<file path="src/rtl/seg7_pkg.sv">
// Shared definitions for the seven-segment receive decoder: segment
// pattern constants (bit 0 = a ... bit 6 = g), the sequence FSM state
// type and a pattern classifier.
package seg7_pkg;

  localparam logic [6:0] SEG_0     = 7'h3F;
  localparam logic [6:0] SEG_1     = 7'h06;
  localparam logic [6:0] SEG_2     = 7'h5B;
  localparam logic [6:0] SEG_3     = 7'h4F;
  localparam logic [6:0] SEG_4     = 7'h66;
  localparam logic [6:0] SEG_5     = 7'h6D;
  localparam logic [6:0] SEG_6     = 7'h7C;
  localparam logic [6:0] SEG_6_ALT = 7'h7D;
  localparam logic [6:0] SEG_7     = 7'h07;
  localparam logic [6:0] SEG_8     = 7'h7F;
  localparam logic [6:0] SEG_9     = 7'h67;
  localparam logic [6:0] SEG_9_ALT = 7'h6F;
  localparam logic [6:0] SEG_BLANK = 7'h00;

  typedef enum logic {
    ST_NOHIST,
    ST_HIST
  } seq_state_t;

  typedef enum logic [1:0] {
    PAT_DIGIT,
    PAT_BLANK,
    PAT_ILLEGAL
  } pat_kind_t;

  typedef struct packed {
    pat_kind_t  kind;
    logic [3:0] digit;
  } pat_class_t;

  // Map a 7-bit segment pattern to digit / blank / illegal.
  function automatic pat_class_t classify(input logic [6:0] p);
    pat_class_t c;
    c.kind  = PAT_DIGIT;
    c.digit = 4'd0;
    case (p)
      SEG_0:            c.digit = 4'd0;
      SEG_1:            c.digit = 4'd1;
      SEG_2:            c.digit = 4'd2;
      SEG_3:            c.digit = 4'd3;
      SEG_4:            c.digit = 4'd4;
      SEG_5:            c.digit = 4'd5;
      SEG_6, SEG_6_ALT: c.digit = 4'd6;
      SEG_7:            c.digit = 4'd7;
      SEG_8:            c.digit = 4'd8;
      SEG_9, SEG_9_ALT: c.digit = 4'd9;
      SEG_BLANK:        c.kind  = PAT_BLANK;
      default:          c.kind  = PAT_ILLEGAL;
    endcase
    return c;
  endfunction

  // Mod-10 successor used by the order checker.
  function automatic logic [3:0] succ10(input logic [3:0] d);
    return (d == 4'd9) ? 4'd0 : d + 4'd1;
  endfunction

endpackage

</file>
<file path="src/rtl/seg7_glitch_filter.sv">
// Input sampler and stability counter for the segment bus.
// smp holds the last sample; stb counts consecutive repeats of it and
// saturates at STABLE_CYC. 'stable' looks at the count being written on
// this edge, so an accept lands on the same edge the count reaches
// STABLE_CYC (STABLE_CYC edges after the new value was first sampled).
module seg7_glitch_filter #(
  parameter int STABLE_CYC = 4
) (
  input  logic       clk,
  input  logic       rst_n,
  input  logic [6:0] din,
  output logic [6:0] smp,
  output logic       stable
);

  localparam logic [3:0] LIM = 4'(STABLE_CYC);

  logic [3:0] stb;
  logic [3:0] stb_nxt;

  // Next repeat count: saturating increment on a match, restart on change.
  always_comb begin
    stb_nxt = 4'd0;
    if (din == smp)
      stb_nxt = (stb == LIM) ? LIM : stb + 4'd1;
  end

  assign stable = (stb_nxt == LIM);

  // Sample register and repeat counter.
  always_ff @(posedge clk or negedge rst_n) begin
    if (!rst_n) begin
      smp <= 7'h00;
      stb <= 4'd0;
    end else begin
      smp <= din;
      stb <= stb_nxt;
    end
  end

endmodule

</file>
<file path="src/rtl/seg7_rx_bcd.sv">
// Seven-segment receive decoder: filters the segment bus, decodes
// accepted patterns back to BCD, flags blank/illegal patterns, counts
// digits and (with SEG7RX_SEQCHK_EN defined) checks mod-10 up-count order.
// Without SEG7RX_SEQCHK_EN the order checker is absent and SEQ_ERR is 0.
module seg7_rx_bcd
  import seg7_pkg::*;
#(
  parameter int STABLE_CYC = 4
) (
  input  logic       CP,
  input  logic       MRN,
  input  logic [7:0] Seg,
  input  logic       CLR,
  output logic [3:0] BCD,
  output logic       VALID,
  output logic       BLANK,
  output logic       ERR,
  output logic       SEQ_ERR,
  output logic [7:0] CNT
);

  logic [6:0] smp;
  logic       stable;
  logic [6:0] acc;
  logic       accept;
  pat_class_t cls;
  logic       dp_unused;

  // Decimal point carries no digit information.
  assign dp_unused = Seg[7];

  seg7_glitch_filter #(.STABLE_CYC(STABLE_CYC)) u_filt (
    .clk    (CP),
    .rst_n  (MRN),
    .din    (Seg[6:0]),
    .smp    (smp),
    .stable (stable)
  );

  // While stable, smp equals the bus; a held pattern is accepted only once.
  assign accept = stable && (smp != acc);
  assign cls    = classify(smp);

  // Accepted pattern, digit/blank outputs, sticky error and digit count.
  always_ff @(posedge CP or negedge MRN) begin
    if (!MRN) begin
      acc   <= SEG_BLANK;
      BCD   <= 4'd0;
      VALID <= 1'b0;
      BLANK <= 1'b1;
      ERR   <= 1'b0;
      CNT   <= 8'd0;
    end else begin
      VALID <= 1'b0;
      if (accept) begin
        acc <= smp;
        case (cls.kind)
          PAT_DIGIT: begin
            BCD   <= cls.digit;
            VALID <= 1'b1;
            BLANK <= 1'b0;
          end
          PAT_BLANK: BLANK <= 1'b1;
          default: ;
        endcase
      end
      // CLR outranks a coincident accept for the sticky flag and count.
      if (CLR) begin
        ERR <= 1'b0;
        CNT <= 8'd0;
      end else if (accept) begin
        if (cls.kind == PAT_ILLEGAL) ERR <= 1'b1;
        if (cls.kind == PAT_DIGIT)   CNT <= CNT + 8'd1;
      end
    end
  end

`ifdef SEG7RX_SEQCHK_EN
  seq_state_t state;
  seq_state_t state_nxt;
  logic [3:0] prev;
  logic       seq_bad;
  logic       seq_err_q;

  // Sequence state register.
  always_ff @(posedge CP or negedge MRN) begin
    if (!MRN) state <= ST_NOHIST;
    else      state <= state_nxt;
  end

  // Next state and order check; blank/illegal accepts or CLR drop history.
  always_comb begin
    state_nxt = state;
    seq_bad   = 1'b0;
    if (CLR) begin
      state_nxt = ST_NOHIST;
    end else if (accept) begin
      if (cls.kind == PAT_DIGIT) begin
        seq_bad   = (state == ST_HIST) && (cls.digit != succ10(prev));
        state_nxt = ST_HIST;
      end else begin
        state_nxt = ST_NOHIST;
      end
    end
  end

  // Reference digit and sticky order-error flag.
  always_ff @(posedge CP or negedge MRN) begin
    if (!MRN) begin
      prev      <= 4'd0;
      seq_err_q <= 1'b0;
    end else begin
      if (accept && cls.kind == PAT_DIGIT) prev <= cls.digit;
      if (CLR)          seq_err_q <= 1'b0;
      else if (seq_bad) seq_err_q <= 1'b1;
    end
  end

  assign SEQ_ERR = seq_err_q;
`else
  assign SEQ_ERR = 1'b0;
`endif

endmodule

</file>
<file path="config.mk">
export PLATFORM = asap7
export DESIGN_NAME = seg7_rx_bcd
export DESIGN_NICKNAME = d
export VERILOG_FILES = /design/src/rtl/seg7_pkg.sv /design/src/rtl/seg7_glitch_filter.sv /design/src/rtl/seg7_rx_bcd.sv
export SDC_FILE = /design/constraint.sdc
export NUM_CORES = 1
export LEC_CHECK = 0
export BUFFER_PORTS_ARGS = -buffer_cell BUFx3_ASAP7_75t_R
export CAP_MARGIN = 5
export CORE_UTILIZATION = 52
export CORNER = BC
export CTS_CLUSTER_SIZE = 8
export DETAILED_ROUTE_END_ITERATION = 16
export PLACE_DENSITY = 0.83
export SLEW_MARGIN = 10
export SYNTH_ARGS = -nofsm -noshare
export SYNTH_HDL_FRONTEND = slang
export SYNTH_HIERARCHICAL = 1
export SYNTH_MINIMUM_KEEP_SIZE = 0
export SYNTH_SLANG_ARGS = --single-unit
</file>
<file path="constraint.sdc">
# times in ps, capacitances in fF
create_clock -name CP -period 240 [get_ports CP]
set_clock_uncertainty 15 [all_clocks]
set_input_delay 36 -clock CP [delete_from_list [all_inputs] [get_ports CP]]
set_output_delay 36 -clock CP [all_outputs]
set_load 3 [all_outputs]
</file>
==> impl_metrics.json, run 1 <==
{
  "rsz0062_at_grt": "yes",
  "cts_buffers": 5,
  "fin_nets": 316,
  "diodes": 0,
  "grt_pass1_vias": 1943,
  "regArea_um2": 12.5,
  "hold_viol": 0,
  "synth_area_um2": 27.7,
  "final.period_utilization_pct": 112,
  "grt_max_degree": 34,
  "cts_tree": "done",
  "num_io_pins": 27,
  "dr.pass1.iters": 4,
  "ys_ff_latch": 33,
  "multi_input_area_um2": 12.6,
  "violations": "negative setup slack",
  "drive_above_1_share_pct": 49.0,
  "syn_area_per_cell_um2": 0.143,
  "m2_length_um": 186,
  "outcome": "finished, violations left",
  "design.core.area_um2": 50.8,
  "dpl-instance-area_um2": 34.5,
  "setup_violations": 14,
  "htree_levels": 2,
  "leakagePower_nw": 23.2,
  "tightest_slew_ps": 85.3,
  "antenna_left": 0,
  "numPortBuffers": 24,
  "fill_cells": 224,
  "maxSlewViolCount": 0,
  "fp.dieH_um": 9.30,
  "hpwl_um": 364,
  "finalInstanceArea_um2": 37.6,
  "synth.top_cell.area_share_pct": 45.2,
  "fin_crit_ps": 269,
  "first_iter_violations": 31,
  "cp_max_fo": 6,
  "cts_buffer_depth": 2,
  "route.m4.wl_um": 53,
  "post_drt_wl_per_cell_um": 1.55,
  "hold_path_class": "in2reg",
  "grt_overflow_total": 0,
  "dp_slack_ps": -27.9,
  "start_util_pct": 54.5,
  "routed_wl_um": 554,
  "cellPowerDensity_nw_per_um2": 8580,
  "num_rows": 26,
  "finalSetupTns_ps": -272,
  "max-slew-margin-rel_pct": 73.3,
  "clk_pin_slew_ps": 24,
  "vias": 2152,
  "wl_m3_um": 297,
  "clk_latency_ps": 38,
  "total_power_mw": 0.323,
  "ys_types": 34,
  "yosysWarnings": 33,
  "final_cell_mix": "61 x BUFx3, 33 x DFFASRHQNx1, 33 x TIEHIx1, 28 x INVx1, 25 x BUFx2",
  "grt_usage_pct": 8.00,
  "synth_seq_area_share_pct": 45.2,
  "setup_ws_ps": -28.9,
  "via_per_inst": 6.01,
  "yosys-top-cells-area": "DFFASRHQNx1 45%, AO21x1 5.7%, INVx1 5.4%, XNOR2x2 5.2%, OA21x2 3.7%",
  "drc": 0,
  "final_common_cell": "BUFx3",
  "area_growth_pct": 36.0,
  "die_area_um2": 86.4,
  "cts_root_buffer": "BUFx2",
  "cp.required_ps": 251,
  "cp.arrival_ps": 280,
  "grt_pass1_wl_um": 884,
  "cts.sink_count": 33,
  "crit_path_end_kind": "flop",
  "gp_congestion": 0.567,
  "die_x_um": 9.30,
  "synth_cells": 194,
  "fmax_mhz": 3720,
  "yosys.area.top_type": "DFFASRHQNx1",
  "start_kind": "flop",
  "cap_violations": 0,
  "ir_drop_uv": 2550,
  "crit_type": "reg2reg"
}
synth_stat cells (all sizes together):
cell type / number
OR4: 4
INV: 36
AOI21: 3
TIELO: 1
XNOR2: 9
OA21: 10
AND3: 12
NAND2: 2
XOR2: 9
NOR2: 10
OR3: 4
AND5: 5
OR2: 5
BUF: 10
AO22: 1
DFFASRHQN: 33
OAI21: 4
AND4: 5
AO21: 18
TIEHI: 2
OA211: 5
AND2: 6
layout make-up:
| class | count | share of cell area, % |
|---|---|---|
| clock inverters | 1 | 0.232 |
| clock buffers | 7 | 1.36 |
| repair buffers | 83 | 19.2 |
| multi-input cells | 112 | 33.3 |
| tie cells | 34 | 3.95 |
| well taps | 52 | 4.03 |
| inverters | 36 | 4.65 |
| flip-flops and latches | 33 | 33.2 |
registers in the layout, indices dropped and copies added (netlist names):
name / flops
BCD: 4
BLANK: 1
CNT: 8
ERR: 1
VALID: 1
acc: 7
u_filt/smp: 7
u_filt/stb: 4
stage by stage:
stage                     hold slack [ps]  util (%)  std cells
after floorplan                     -4.79         -        225
after global placement               22.2      67.8        324
after detailed placement             22.5      67.8        324
after CTS                           0.457      73.0        354
after global routing                 1.30      74.1        358
final                                3.60      74.1        358
path summary, 6_finish.rpt:
kind / startpoint / cells after the start / endpoint / slack [ps]
max in group asynchronous: MRN / 3 / BLANK / 168
hold reg to reg: CNT[5] / 1 / CNT[5] / 25
setup / recovery: u_filt/smp[4] / 10 / CNT[0] / -29
min in group asynchronous: MRN / 3 / BCD[1] / 6
setup reg to reg: u_filt/smp[4] / 10 / CNT[0] / -29
hold / removal: Seg[0] / 3 / u_filt/smp[0] / 4
worst max-delay path, cell delays in order, from the launching register on:
cell and delay (ps):
DFFASRHQNx1 52, BUFx3 20, INVx3 7, INVx3 4, AND3x2 14, OA211x2 29, OR4x2 36, OAI21x1 22
BUFx3 23, OA21x2 17, OA21x2 16
logic make-up after synthesis:
logic type | synth area share (%)
AOI/OAI and AO/OA | 14.9
other | 0.474
and+or+nand+nor | 18.3
buffers and inverters | 10.5
DFF | 45.2
xor gates and xnor gates | 10.6
power by group:
part | switching [mW] | internal, mW | total, mW | leakage, nW
sequential | 0.00242 | 0.141 | 0.144 | 3.69
clock | 0.0732 | 0.0413 | 0.115 | 0.370
combinational | 0.0310 | 0.0334 | 0.0645 | 19.2
metal layers:
metal  track usage, %  part of all wire [%]  vias to the layer above
M1                  -                     -                      810
M2               16.6                    34                     1168
M3               17.3                    54                      148
M4               2.11                   9.6                       26
M5               2.84                   3.1                        0
M6                  0                     0                        0
M7                  0                     0                        -
timing repair:
item / in CTS / in global routing
resized for setup: 8 / 8
cloned: 0 / 0
endpoints found under the hold margin: 42 / 10
pin swaps: 11 / 13
setup buffers: 5 / 4
hold buffers: 17 / 1
setup endpoints to repair: 15 / 17
(Power assumes the default switching activity.)
==> run 2, diff against run 1 <==
- HOLD_SLACK_MARGIN: unset -> 10.0
- clock period: 240 -> 220 ps (I/O delays scaled with it)
==> impl_metrics.json, run 2 (synthesis results as in run 1) <==
{
  "outcome": "finished, violations left",
  "violations": "negative setup slack",
  "fill_cells": 221,
  "total_power_mw": 0.406,
  "crit_type": "reg2reg",
  "rr_endpoint": "CNT[6]",
  "dpl-instance-area_um2": 34.4,
  "num_rows": 26,
  "cts_buffers": 5,
  "cellPowerDensity_nw_per_um2": 10900,
  "r2r_setup_slack_ps": -45,
  "maxSlewViolCount": 0,
  "largest_reg_flops": 8,
  "cp_max_fo": 5,
  "fp.dieH_um": 9.30,
  "first_iter_violations": 59,
  "post-cts-setup-buffers": 0,
  "hpwl_um": 382,
  "final_common_cell": "BUFx3",
  "grt_max_degree": 34,
  "top_regs": "CNT (8), acc (7), u_filt/smp (7)",
  "vias": 2115,
  "cts.sink_count": 33,
  "rsz0062_at_grt": "yes",
  "hold_viol": 0,
  "cts_tree": "done",
  "whs_endpoint": "u_filt/smp[5]",
  "grt_pass1_vias": 1995,
  "grt_overflow_total": 0,
  "cts_buffer_depth": 2,
  "cts_root_buffer": "BUFx2",
  "die_x_um": 9.30,
  "place_inst": 322,
  "instances_no_fill": 356,
  "drive_above_1_share_pct": 45.7,
  "dp_slack_ps": -41.8,
  "grt_pass1_wl_um": 888,
  "via_per_inst": 5.94,
  "max-slew-margin-rel_pct": 67.3,
  "numPortBuffers": 24,
  "finalInstanceArea_um2": 37.3,
  "setup_violations": 17,
  "diodes": 0,
  "routed_wl_um": 538,
  "final_cell_mix": "50 x BUFx3, 34 x INVx1, 33 x DFFASRHQNx1, 33 x TIEHIx1, 31 x BUFx2",
  "antenna_left": 0,
  "ir_drop_uv": 3290,
  "die_area_um2": 86.4,
  "gp_congestion": 0.566,
  "regMostFlops": "CNT",
  "post_drt_wl_per_cell_um": 1.51,
  "design.core.area_um2": 50.8,
  "htree_levels": 2,
  "crit_path_end_kind": "flop",
  "clk_latency_ps": 37,
  "grt_usage_pct": 8.08,
  "whs_ps": 14.3,
  "area_growth_pct": 34.7,
  "hp-start": "Seg[5]",
  "r2r-start": "u_filt/smp[1]",
  "final.period_utilization_pct": 120,
  "cp.required_ps": 231,
  "dr.pass1.iters": 4,
  "start_util_pct": 54.5,
  "hold_path_class": "in2reg",
  "tightest_slew_ps": 105,
  "cp.arrival_ps": 275,
  "clk_pin_slew_ps": 22,
  "drc": 0,
  "leakagePower_nw": 22.5,
  "fmax_mhz": 3780,
  "ff2ff_path_depth": 9,
  "whs_path_depth": 4,
  "fin_nets": 314,
  "num_io_pins": 27,
  "start_kind": "flop",
  "cap_violations": 0,
  "fin_crit_ps": 265,
  "setup_ws_ps": -44.6
}
[run 2: how the worst max path moves through the flow]
stage / start / endpoint / slack (ps) / cells after the start
2_1_floorplan: u_filt/smp[2] / CNT[6] / -47 / 10
3_3_place_gp: u_filt/smp[6] / CNT[6] / -35 / 9
3_5_place_dp: u_filt/smp[6] / CNT[6] / -42 / 9
4_1_cts: u_filt/smp[1] / CNT[6] / -44 / 9
5_1_grt: u_filt/smp[4] / CNT[6] / -50 / 9
6_report: u_filt/smp[1] / CNT[6] / -45 / 9
[run 2: power breakdown]
group          switching, mW  internal [mW]  total [mW]
registers            0.00230          0.154       0.157
logic                 0.0343         0.0371      0.0713
clock network         0.0761          0.102       0.178
total                  0.113          0.293       0.406
[run 2: stage by stage]
stage | TNS, ps | util, %
global route | -643 | 73.4
global placement | -399 | 67.7
floorplan | -413 | -
detailed placement | -464 | 67.7
finish | -562 | 73.4
CTS | -533 | 73.4
[run 2: routing by layer]
layer  vias up  share of wire (%)  wire (µm)  track usage (%)
M4          25                 11         59             2.48
M7           -                  0          0                0
M1         806                  -          -                -
M6           0                  0          0                0
M5           0                2.8         15             2.45
M3         137                 53        283             17.4
M2        1147                 33        180             16.8
[run 2: layout make-up]
type                            instances  area (µm²)  area share (%)
Timing Repair Buffer                   81        7.00            18.8
Clock buffer                            8       0.948            2.54
Multi-Input combinational cell        112        12.2            32.7
Sequential cell                        33        12.5            33.5
Tie cell                               34        1.49            3.99
Tap cell                               52        1.52            4.07
Inverter                               36        1.65            4.42
[run 2: repair_timing]
item	CTS	global route
endpoints found under the setup margin	17	17
resized for setup	1	0
hold buffers	26	0
hold endpoints to repair	45	0
pin swaps	5	1
[run 2: critical path, cell delays in order (launching register included)]
cell and delay [ps]:
DFFASRHQNx1 50, XOR2x1 18, AND4x1 23, AND4x2 26
AND3x2 22, OA21x2 22, AND4x1 23, OA21x2 18
XNOR2x2 20, AND2x2 14
==> run 3, diff against run 2 <==
==> constraint.sdc (replaced) <==
# times in ps, capacitances in fF
create_clock -name CP -period 220 [get_ports CP]
set_clock_uncertainty 15 [all_clocks]
set_input_delay 11 -clock CP [delete_from_list [all_inputs] [get_ports CP]]
set_output_delay 11 -clock CP [all_outputs]
set_load 3 [all_outputs]
==> impl_metrics.json, run 3 (synthesis results as in run 1) <==
{
  "outcome": "finished, violations left",
  "violations": "negative setup slack",
  "m2_usage_pct": 18.9,
  "grt_max_degree": 34,
  "cellPowerDensity_nw_per_um2": 10400,
  "post_drt_wl_per_cell_um": 1.81,
  "clk_pin_slew_ps": 25,
  "die_x_um": 9.30,
  "finalSetupTns_ps": -649,
  "ir_drop_uv": 2500,
  "max-slew-margin-rel_pct": 64.6,
  "final.period_utilization_pct": 125,
  "setup_violations": 17,
  "first_iter_violations": 39,
  "cts_root_buffer": "BUFx2",
  "setup_ws_ps": -55.7,
  "start_kind": "flop",
  "diodes": 0,
  "fin_crit_ps": 276,
  "die_area_um2": 86.4,
  "grt_busiest_layer": "M3",
  "grt_usage_pct": 9.26,
  "combPwrFrac_pct": 19.8,
  "final_cell_mix": "53 x BUFx3, 51 x BUFx2, 33 x DFFASRHQNx1, 33 x TIEHIx1, 29 x INVx1",
  "grt_pass1_vias": 2070,
  "gp_congestion": 0.574,
  "grt_pass1_wl_um": 999,
  "clock_power_share_pct": 42.5,
  "cts.sink_count": 33,
  "cp_slowest_cell": "DFFASRHQNx1",
  "p_seq_share_pct": 37.7,
  "grt_overflow_total": 0,
  "vias": 2292,
  "m3_usage_pct": 21.0,
  "design.core.area_um2": 50.8,
  "drc": 0,
  "crit_type": "reg2reg",
  "finalInstanceArea_um2": 39.9,
  "routed_wl_um": 687,
  "crit_path_max_incr_delay_ps": 52,
  "fmax_mhz": 3630,
  "cts_buffers": 5,
  "dr.pass1.iters": 3,
  "switching_share_pct": 29.0,
  "via_per_inst": 6.05,
  "maxSlewViolCount": 0,
  "largest_reg_flops": 8,
  "start_util_pct": 54.5,
  "rsz0062_at_grt": "yes",
  "instances_no_fill": 379,
  "clk_latency_ps": 38,
  "antenna_left": 0,
  "cp_max_fo": 5,
  "hold_viol": 0,
  "area_growth_pct": 44.3,
  "numPortBuffers": 24,
  "top_regs": "CNT (8), acc (7), u_filt/smp (7)",
  "leakagePower_nw": 24.6,
  "cts_buffer_depth": 2,
  "hpwl_um": 376,
  "crit_chain": "XOR2x1 -> AND4x1 -> AND4x2 -> AND3x4 -> OA21x2 -> AND4x1 -> OA21x2 -> XNOR2x2 -> AND2x2",
  "num_io_pins": 27,
  "crit_path_end_kind": "flop",
  "final_common_cell": "BUFx3",
  "hold_path_class": "in2async",
  "tightest_slew_ps": 113,
  "drive_above_1_share_pct": 52.6,
  "cp.required_ps": 230,
  "cap_violations": 0,
  "p_int_mw": 0.296,
  "grt_use_m4_pct": 2.25,
  "fin_nets": 337,
  "dpl-instance-area_um2": 34.0,
  "fp.dieH_um": 9.30,
  "regMostFlops": "CNT",
  "htree_levels": 2,
  "num_rows": 26,
  "fin_util_pct": 78.6,
  "cp.arrival_ps": 286,
  "switchingPower_mw": 0.121,
  "place_inst": 318,
  "cts_tree": "done",
  "total_power_mw": 0.417
}
==> run 3: metal layers <==
layer  routed length, µm  vias up
M1                     -      853
M2                   220     1234
M3                   380      174
M4                    58       31
M5                    27        0
M6                     0        0
M7                     0        -
==> run 3: final timing paths <==
kind | startpoint | endpoint | slack, ps | cells past startpoint
worst max-delay path | u_filt/smp[1] | CNT[6] | -56 | 9
worst min-delay path | MRN | CNT[1] | 15 | 5
worst max register to register | u_filt/smp[1] | CNT[6] | -56 | 9
worst min register to register | BLANK | BLANK | 33 | 2
max in group asynchronous | MRN | BLANK | 125 | 5
min in group CP | Seg[3] | u_filt/smp[3] | 16 | 6
==> run 3: layout make-up <==
class / instances / area (µm²)
Tap cell: 52 / 1.52
Multi-Input combinational cell: 112 / 13.0
Fill cell: 189 / 10.8
Timing Repair Buffer: 104 / 8.79
Inverter: 36 / 1.75
Clock buffer: 8 / 0.904
Tie cell: 34 / 1.49
Sequential cell: 33 / 12.5
==> run 3: metrics by stage <==
stage / setup WS (ps) / hold WS [ps]
global placement: -36.2 / -2.53
floorplan: -47.0 / -29.8
CTS: -43.0 / 14.9
finish: -55.7 / 15.3
global route: -56.1 / 14.6
detailed placement: -39.2 / -2.48
==> run 3: critical path: cells and delay by family, from the launching register on <==
kind / cells / cell delay, ps
and+or+nand+nor: 5 / 113
DFF: 1 / 52
xor gates and xnor gates: 2 / 39
AOI/OAI and AO/OA: 2 / 42
==> run 3: power by group through the flow <==
stage | combinational [mW] | sequential [mW] | clock [mW]
final | 0.0826 | 0.157 | 0.177
after detailed placement | 0.0582 | 0.162 | 0
after global placement | 0.0577 | 0.162 | 0
after floorplan | 0.0412 | 0.162 | 0
after global routing | 0.0850 | 0.157 | 0.183
after CTS | 0.0779 | 0.157 | 0.173
==> run 3: what timing repair did <==
item,in CTS,in global routing
endpoints found under the setup margin,17,17
pin swaps,4,12
setup buffers,4,4
resized for setup,7,12
hold buffers,44,0
gates cloned,0,1
hold endpoints to repair,50,0
